**config.mk**
```make
export PLATFORM = asap7
export DESIGN_NAME = pipe_stage_reg
export DESIGN_NICKNAME = d
export VERILOG_FILES = /design/src/rtl/pipe_stage_reg.sv
export SDC_FILE = /design/constraint.sdc
export NUM_CORES = 1
export LEC_CHECK = 0
export ABC_CLOCK_PERIOD_IN_PS = 360
export BUFFER_PORTS_ARGS = -buffer_cell BUFx2_ASAP7_75t_R
export CAP_MARGIN = 20
export CORE_ASPECT_RATIO = 1.1
export CORE_UTILIZATION = 30
export CORNER = BC
export DETAILED_ROUTE_END_ITERATION = 6
export REMOVE_ABC_BUFFERS = 1
export SLEW_MARGIN = 40
export SYNTH_ARGS = -nofsm -noshare
export SYNTH_HDL_FRONTEND = slang
export SYNTH_SLANG_ARGS = --single-unit
```
**constraint.sdc**
```tcl
# times in ps, capacitances in fF
create_clock -name clk -period 360 [get_ports clk]
set_input_delay 72 -clock clk [delete_from_list [all_inputs] [get_ports clk]]
set_output_delay 72 -clock clk [all_outputs]
set_load 5 [all_outputs]
```
**src/rtl/pipe_stage_reg.sv**
```systemverilog
// Parametrised pipeline-stage register with a valid/ready handshake and synchronous flush.
// With SKID=1, a second entry absorbs one beat so that in_ready can come straight from a flop.
module pipe_stage_reg #(
   parameter int unsigned      WIDTH     = 32,
   parameter logic [WIDTH-1:0] RESET_VAL = '0,
   parameter bit               SKID      = 1'b1
) (
   input  logic             clk,
   input  logic             reset_n,
   input  logic             flush,
   input  logic             in_valid,
   output logic             in_ready,
   input  logic [WIDTH-1:0] in_data,
   output logic             out_valid,
   input  logic             out_ready,
   output logic [WIDTH-1:0] out_data,
   output logic [1:0]       occupancy
);

   // Each encoding equals the number of held entries, so occupancy is the state itself.
   typedef enum logic [1:0] {
      EMPTY = 2'd0,
      MAIN  = 2'd1,
      FULL  = 2'd2
   } state_t;

   state_t           stateQ, stateD;
   logic [WIDTH-1:0] mainQ, mainD;
   logic [WIDTH-1:0] skidQ, skidD;
   logic             push, pop;

   assign out_valid = (stateQ != EMPTY);
   assign out_data  = mainQ;
   assign occupancy = stateQ;
   assign push      = in_valid && in_ready;
   assign pop       = out_valid && out_ready;

   always_ff @(posedge clk or negedge reset_n) begin
      if (!reset_n) begin
         stateQ <= EMPTY;
         mainQ  <= RESET_VAL;
         skidQ  <= RESET_VAL;
      end else begin
         stateQ <= stateD;
         mainQ  <= mainD;
         skidQ  <= skidD;
      end
   end

   always_comb begin
      stateD = stateQ;
      mainD  = mainQ;
      skidD  = skidQ;
      if (flush) begin
         stateD = EMPTY;
         mainD  = RESET_VAL;
         skidD  = RESET_VAL;
      end else begin
         case (stateQ)
            EMPTY: begin
               if (push) begin
                  stateD = MAIN;
                  mainD  = in_data;
               end
            end
            MAIN: begin
               if (push && pop) begin
                  mainD = in_data;
               end else if (push && SKID) begin
                  stateD = FULL;
                  skidD  = in_data;
               end else if (pop) begin
                  stateD = EMPTY;
               end
            end
            FULL: begin
               if (pop) begin
                  stateD = MAIN;
                  mainD  = skidQ;
               end
            end
            default: begin
               stateD = EMPTY;
            end
         endcase
      end
   end

   // Skid mode predicts readiness from the next state, so out_ready never reaches in_ready combinationally.
   if (SKID) begin : g_skid
      logic inReadyQ;

      always_ff @(posedge clk or negedge reset_n) begin
         if (!reset_n) begin
            inReadyQ <= 1'b1;
         end else begin
            inReadyQ <= (stateD != FULL);
         end
      end

      assign in_ready = inReadyQ;
   end else begin : g_single
      assign in_ready = !out_valid || out_ready;
   end

endmodule

```
==> results of run 1 <==
cells in the mapped netlist:
cell type	instances
NOR2x1	3
OA21x2	67
DFFASRHQNx1	67
NAND2x1	2
NAND2x2	1
BUFx3	4
BUFx6f	1
INVx1	69
TIEHIx1	1
AND2x2	1
AND3x1	33
AO21x2	20
AO21x1	13
INVx2	2
AND5x1	1
AO22x1	32
OA31x2	1
AND4x1	33
OR3x2	2
BUFx2	30
NAND3x2	1
through the flow:
stage	power [mW]	hold WS, ps
2_1_floorplan	0.321	45.1
3_3_place_gp	0.369	46.1
3_5_place_dp	0.370	46.2
4_1_cts	0.601	37.2
5_1_grt	0.617	35.3
6_report	0.597	39.1
worst max-delay path, cell delays in order (launching register included):
cell	delay (ps)
DFFASRHQNx1	44
BUFx3	33
INVx2	11
BUFx3	37
BUFx2	29
report_power, final:
part / switching, mW / total (mW) / internal [mW]
Combinational: 0.0966 / 0.157 / 0.0608
Sequential: 0.00587 / 0.208 / 0.202
Clock: 0.0975 / 0.232 / 0.135
Total: 0.200 / 0.597 / 0.397
layout make-up:
type	instances	area [µm²]
Sequential cell	67	25.4
Inverter	71	3.13
Clock buffer	16	2.00
Timing Repair Buffer	81	6.04
Multi-Input combinational cell	210	22.0
Tap cell	102	2.97
Fill cell	858	110
Tie cell	67	2.93
sequential cells by signal, summed over array words and instances, names as in the netlist:
signal / cells
skidQ: 32
occupancy: 2
in_ready: 1
out_data: 32
kinds of logic after synthesis:
logic type,after synthesis,synth area share
AO/OA/AOI/OAI,133,0.271
buffers and inverters,106,0.109
AND/OR/NAND/NOR,77,0.142
flip-flops,67,0.477
other,1,0.000822
cells in the final DEF (no fill, tap or decap):
cell	netlist	routed
AND3x1	33	33
BUFx3	4	9
NAND2x1	2	2
NOR2x1	3	3
AO21x1	13	13
DFFASRHQNx1	67	67
NAND3x2	1	1
BUFx4	0	9
AO22x1	32	32
TIEHIx1	1	67
AND4x1	33	33
OA21x2	67	67
BUFx12	0	1
INVx1	69	69
BUFx2	30	74
INVx2	2	2
BUFx8	0	4
AO21x2	20	20
AND5x1	1	1
NAND2x2	1	1
OR3x2	2	2
AND2x2	1	1
OA31x2	1	1
worst paths after layout:
| check | slack, ps | cells past startpoint | to |
|---|---|---|---|
| max | 82 | 4 | occupancy[0] |
| min | 39 | 2 | skidQ[14] |
| max reg2reg | 87 | 3 | out_data[9] |
| min reg2reg | 47 | 2 | skidQ[25] |
| max in group asynchronous | 241 | 2 | skidQ[27] |
| min in group asynchronous | 47 | 1 | out_data[2] |
per-layer routing:
metal,GRT usage,part of all wire,vias up
M7,0,0,-
M6,0,0,0
M2,0.149,0.38,2256
M4,0.0232,0.099,54
M1,-,-,1497
M3,0.135,0.48,263
M5,0.0253,0.038,0
==> flow_metrics.tcl, run 1 <==
set metrics [dict create \
    grt_pass1_vias 3847 \
    post-route-period-util 0.771 \
    cts_tree "built" \
    cp_max_fo 33 \
    setup_ws_ps 82.4 \
    max-slew-margin-rel 0.529 \
    place_ws_ps 77.2 \
    p_per_area_nw_per_um2 9270 \
    setup_violations 0 \
    r2r_start "occupancy[1]" \
    num_vias 4070 \
    peakVddDrop_mv 1.73 \
    hp-class "in -> reg" \
    synth_top_area_frac 0.477 \
    rsz0062_at_grt "no" \
    core_um2 174 \
    synth.avg_cell_area_um2 0.139 \
    ys_types 21 \
    crit_arrival_ps 206 \
    wl_m3_um 616 \
    fin_worst_skew_ps 2.66 \
    initial_utilization 0.306 \
    numCtsBuffers 9 \
    clockBufferDepth 2 \
    overflow 0 \
    grtUsageTotal 0.0678 \
    num_antenna_cells 0 \
    wirelength_mm 1.28 \
    nets 544 \
    seq_area_frac_synth 0.477 \
    htreeDepth 3 \
    tns_ps 0 \
    clk_pin_slew_worst_paths_ps 16 \
    dr.first_iter.drc_count 69 \
    gp_congestion 0.537 \
    m2_length_um 488 \
    min_from "in_data[14]" \
    cts_setup_buffers 0 \
    p_leak_nw 28.4 \
    avgRoutedWirePerCell_um 2.09 \
    via_per_inst 6.63 \
    yosys.area.top_type "DFFASRHQNx1" \
    worstMarginPinSlew_ps 151 \
    hpwl_um 835 \
    start_kind "flop" \
    grt_pass1_wl_mm 2.01 \
    clockRootBuffer "BUFx4" \
    outcome "finished, final reports clean" \
    min_period_ps 278 \
    num_rows 51 \
    synthTopCellsByArea "DFFASRHQNx1 (48%), OA21x2 (13%), AO22x1 (7.9%)" \
    syn_area_um2 53.2 \
    ctsHoldBuffers 0 \
    firstDrtPassIters 4 \
    cts_resized 0 \
    final_area_um2 64.4 \
    finalHoldViolations 0 \
    placed_cells 598 \
    wl_m4_um 127 \
    max_freq_mhz 3600 \
    die_x_um 14.7 \
    critPathCaptureType "output port" \
    ant_nets 0 \
    grt_max_degree 38 \
    io_buffer_count 72 \
    worstSetupPathType "reg -> out" \
    setup.worst_path.start "occupancy[0]" \
    syn_to_final_growth_pct 21.1 \
    utilization 0.370 \
    dieArea_um2 235 \
    place_area_um2 62.4 \
    die_h_um 16.0 \
    ios 73 \
    synthCells 384 \
    ys_warn_count 1 \
    drv_cap 0 \
    drc 0 \
    final-instance-count-excl-fill 614 \
    drive_gt1_frac 0.375 \
    slew_violations 0 \
    clkSinkCount 67 \
    required_ps 288 \
    yosys_register_bits 67 \
    insertion_delay_ps 46 \
]
Power figures use the tool's default switching activity.
==> run 2, diff against run 1 <==
ABC_CLOCK_PERIOD_IN_PS = 280   (was 360)
clock period = 280 ps   (was 360 ps; I/O delays follow)
==> run 2 against run 1 <==
Clock power hardly changed; combinational power is 30% higher; sequential share of layout area is 0.12 points higher; highest routed layer unchanged; critical path depth is 1 lower; hold slack worse by 16 ps; critical path type unchanged; wire length is 0.70% lower; sequential cell count stayed put; die area stayed put; final cell count stayed put.
==> flow_metrics.tcl, run 2 (synthesis results as in run 1) <==
set metrics [dict create \
    setup.worst_path.end "occupancy[0]" \
    htreeDepth 3 \
    cts_setup_buffers 0 \
    firstDrtPassIters 3 \
    syn_to_final_growth_pct 20.7 \
    worstSetupPathType "reg -> out" \
    outcome "finished, final reports clean" \
    slew_violations 0 \
    final_common_cell "BUFx2" \
    cts_tree "built" \
    num_vias 4070 \
    grt_max_degree 36 \
    worstMarginPinSlew_ps 129 \
    dieArea_um2 235 \
    utilization 0.369 \
    finalHoldViolations 0 \
    clockBufferDepth 2 \
    ctsHoldBuffers 0 \
    setup_violations 0 \
    overflow 0 \
    r2r_slack_ps 48 \
    clkSinkCount 67 \
    post-route-period-util 0.935 \
    grtUsageTotal 0.0674 \
    wirelength_mm 1.27 \
    num_rows 51 \
    place_ws_ps 51.9 \
    die_x_um 14.7 \
    ios 73 \
    critPathCaptureType "output port" \
    r2r_cells 5 \
    timing.rr.end "skidQ[21]" \
    insertion_delay_ps 46 \
    drive_gt1_frac 0.375 \
    core_um2 174 \
    clk_pin_slew_worst_paths_ps 16 \
    avgRoutedWirePerCell_um 2.07 \
    min_period_ps 262 \
    grt_pass1_wl_mm 2.00 \
    start_kind "flop" \
    numCtsBuffers 9 \
    drc 0 \
    clockRootBuffer "BUFx4" \
    hold-worst-slack_ps 23.3 \
    peakVddDrop_mv 2.04 \
    io_buffer_count 72 \
    die_h_um 16.0 \
    p_leak_nw 28.4 \
    ant_nets 0 \
    required_ps 224 \
    max-slew-margin-rel 0.595 \
    gp_congestion 0.527 \
    p_per_area_nw_per_um2 10900 \
    dr.first_iter.drc_count 59 \
    cp_max_fo 23 \
    drv_cap 0 \
    crit_chain "INVx2 -> BUFx3 -> BUFx2" \
    min_from "in_data[14]" \
    max_freq_mhz 3820 \
    initial_utilization 0.306 \
    num_antenna_cells 0 \
    setup_ws_ps 18.3 \
    grt_pass1_vias 3790 \
    slowest_stage "DFFASRHQNx1" \
    tns_ps 0 \
    r2r_start "occupancy[0]" \
    nets 548 \
    hp-class "in -> reg" \
    final_cell_mix "BUFx2 (73), INVx1 (69), OA21x2 (67), DFFASRHQNx1 (67), TIEHIx1 (67)" \
    cts_resized 0 \
    setup.worst_path.start "occupancy[0]" \
    hpwl_um 838 \
    crit_arrival_ps 206 \
    max_stage_delay_ps 59 \
    rsz0062_at_grt "no" \
    fin_worst_skew_ps 2.43 \
    via_per_inst 6.63 \
]
[run 2: cell type report]
cell class | count | area, µm²
fill | 889 | 110
inverter | 71 | 3.13
tie | 67 | 2.93
sequential | 67 | 25.4
timing repair buffer | 85 | 6.50
tap | 102 | 2.97
clock buffer | 12 | 1.34
multi-input combinational | 210 | 22.0
[run 2: metrics by stage]
stage,std cells,power (mW),cell area (µm²)
floorplan,415,0.413,53.4
global route,614,0.725,64.3
detailed placement,602,0.478,62.9
global placement,602,0.477,62.9
CTS,614,0.706,64.3
finish,614,0.702,64.3
[run 2: worst min-delay path by stage]
| stage | cells after the start | end |
|---|---|---|
| 2_1_floorplan | 0 | in_ready |
| 3_3_place_gp | 2 | skidQ[30] |
| 3_5_place_dp | 2 | skidQ[10] |
| 4_1_cts | 2 | skidQ[31] |
| 5_1_grt | 2 | skidQ[31] |
| 6_report | 2 | skidQ[14] |
[run 2: metal layers]
| metal | routed length [µm] | GRT usage | vias up |
|---|---|---|---|
| M1 | - | - | 1501 |
| M2 | 492 | 0.154 | 2245 |
| M3 | 606 | 0.130 | 275 |
| M4 | 124 | 0.0254 | 49 |
| M5 | 48 | 0.0217 | 0 |
| M6 | 0 | 0 | 0 |
| M7 | 0 | 0 | - |
[run 2: report_power, final]
group	switching [mW]	internal (mW)
Clock	0.118	0.113
Sequential	0.00743	0.259
Combinational	0.124	0.0796
[run 2: worst max-delay path: cells and delay by family, from the launching register on]
| kind | cells | cell delay [ps] |
|---|---|---|
| flip-flops | 1 | 59 |
| buffers and inverters | 3 | 94 |
==> run 3, diff against run 2 <==
REMOVE_ABC_BUFFERS = default   (was 1)
==> run 3 against run 2 <==
Cell area up 0.48%; combinational power hardly changed; clock power up 29%; first-iteration DRC count is 29% higher; sequential share of layout area down 0.19 points; final cell count is 0.33% higher; global-route usage rose by 0.17 points; critical path depth shrank 1; maximum frequency up 4.5%; sequential power barely moved; non-clock buffer count down 2; highest routed layer unchanged.
==> flow_metrics.tcl, run 3 (synthesis results as in run 1) <==
set metrics [dict create \
    die_x_um 14.7 \
    slowest_stage "DFFASRHQNx1" \
    avgRoutedWirePerCell_um 2.10 \
    crit_arrival_ps 194 \
    max-slew-margin-rel 0.580 \
    cts_resized 0 \
    wl_m3_um 635 \
    rsz0062_at_grt "no" \
    groute.layer.m4.usage 0.0234 \
    r2r_cells 4 \
    m2_length_um 482 \
    firstDrtPassIters 4 \
    fill_cells 888 \
    comb_power_share 0.263 \
    hp-class "in -> async" \
    insertion_delay_ps 46 \
    wirelength_mm 1.29 \
    fin_worst_skew_ps 2.96 \
    globalRoute.busiestLayer "M2" \
    drv_cap 0 \
    seqPwrFrac 0.350 \
    switching_share 0.348 \
    clock_power_share 0.387 \
    nets 546 \
    final_common_cell "BUFx2" \
    hold-worst-slack_ps 19.1 \
    ios 73 \
    htreeDepth 3 \
    core_um2 174 \
    worstMarginPinSlew_ps 134 \
    min_period_ps 250 \
    clockBufferDepth 2 \
    start_kind "flop" \
    grt_use_m2 0.157 \
    power_mw 0.767 \
    initial_utilization 0.306 \
    wl_m4_um 127 \
    peakVddDrop_mv 2.58 \
    num_antenna_cells 0 \
    required_ps 224 \
    final_cell_mix "BUFx2 (74), INVx1 (69), OA21x2 (67), DFFASRHQNx1 (67), TIEHIx1 (67)" \
    slew_violations 0 \
    p_leak_nw 28.5 \
    grtUsageTotal 0.0691 \
    critPathCaptureType "output port" \
    cts_tree "built" \
    num_rows 51 \
    drive_gt1_frac 0.377 \
    max_stage_delay_ps 79 \
    p_int_mw 0.500 \
    via_per_inst 6.64 \
    clk_pin_slew_worst_paths_ps 17 \
    syn_to_final_growth_pct 21.3 \
    clkSinkCount 67 \
    setup_violations 0 \
    overflow 0 \
    dr.first_iter.drc_count 76 \
    outcome "finished, final reports clean" \
    clockRootBuffer "BUFx4" \
    post-route-period-util 0.894 \
    cp_max_fo 13 \
    die_h_um 16.0 \
    worstSetupPathType "reg -> out" \
    ctsHoldBuffers 0 \
    grt_pass1_vias 3829 \
    grt_pass1_wl_mm 2.05 \
    tns_ps 0 \
    r2r_slack_ps 31 \
    drc 0 \
    p_per_area_nw_per_um2 11900 \
    crit_chain "INVx2 -> BUFx2" \
    io_buffer_count 72 \
    gp_congestion 0.527 \
    dieArea_um2 235 \
    hpwl_um 860 \
    finalHoldViolations 0 \
    num_vias 4092 \
    use_m3 0.136 \
    power.switching_mw 0.267 \
    grt_max_degree 36 \
    max_freq_mhz 3990 \
    numCtsBuffers 9 \
    cts_setup_buffers 0 \
    ant_nets 0 \
]
-- run 3: cell count changes in the layout (fill, tap and decap cells not counted) --
| cell | previous run | this run |
|---|---|---|
| INVx5 | 0 | 1 |
| BUFx8 | 2 | 0 |
| BUFx12 | 0 | 3 |
| BUFx6f | 2 | 0 |
| INVx3 | 0 | 1 |
| BUFx2 | 73 | 74 |
-- run 3: routing by layer --
metal  vias to the layer above  share of wire
M5                           0          0.036
M7                           -              0
M6                           0              0
M1                        1501              -
M4                          51          0.098
M2                        2269           0.37
M3                         271           0.49
-- run 3: final timing paths --
kind	start	to
max reg2reg	occupancy[0]	out_data[27]
min reg2reg	skidQ[20]	skidQ[20]
max	occupancy[0]	occupancy[0]
max in group asynchronous	reset_n	out_data[17]
min in group clk	in_data[14]	skidQ[14]
min	reset_n	out_data[26]
-- run 3: power groups by stage --
stage	clock network, mW	registers (mW)	logic (mW)
floorplan	0	0.272	0.153
global placement	0	0.275	0.202
detailed placement	0	0.275	0.203
CTS	0.300	0.268	0.203
global route	0.312	0.269	0.213
finish	0.297	0.268	0.202
-- run 3: metrics by stage --
step                      cell area [µm²]  utilization  setup slack, ps  cells
final                                64.6        0.371             29.6    616
after floorplan                      56.1            -             99.7    450
after detailed placement             62.6        0.360             41.2    600
after CTS                            64.6        0.371             31.2    616
after global placement               62.6        0.360             43.4    600
after global routing                 64.6        0.371             24.1    616
-- run 3: final cells by class --
cell class	count	area [µm²]	share of cell area
Multi-Input combinational cell	210	22.0	0.340
Sequential cell	67	25.4	0.393
Inverter	71	3.13	0.0486
Clock inverter	2	0.175	0.00271
Clock buffer	14	1.76	0.0273
Tap cell	102	2.97	0.0461
Tie cell	67	2.93	0.0454
Timing Repair Buffer	83	6.21	0.0962
-- run 3: worst max-delay path, delay by kind of cell (launching register included) --
| family | cells | cell delay [ps] |
|---|---|---|
| DFF | 1 | 79 |
| buffers and inverters | 2 | 62 |
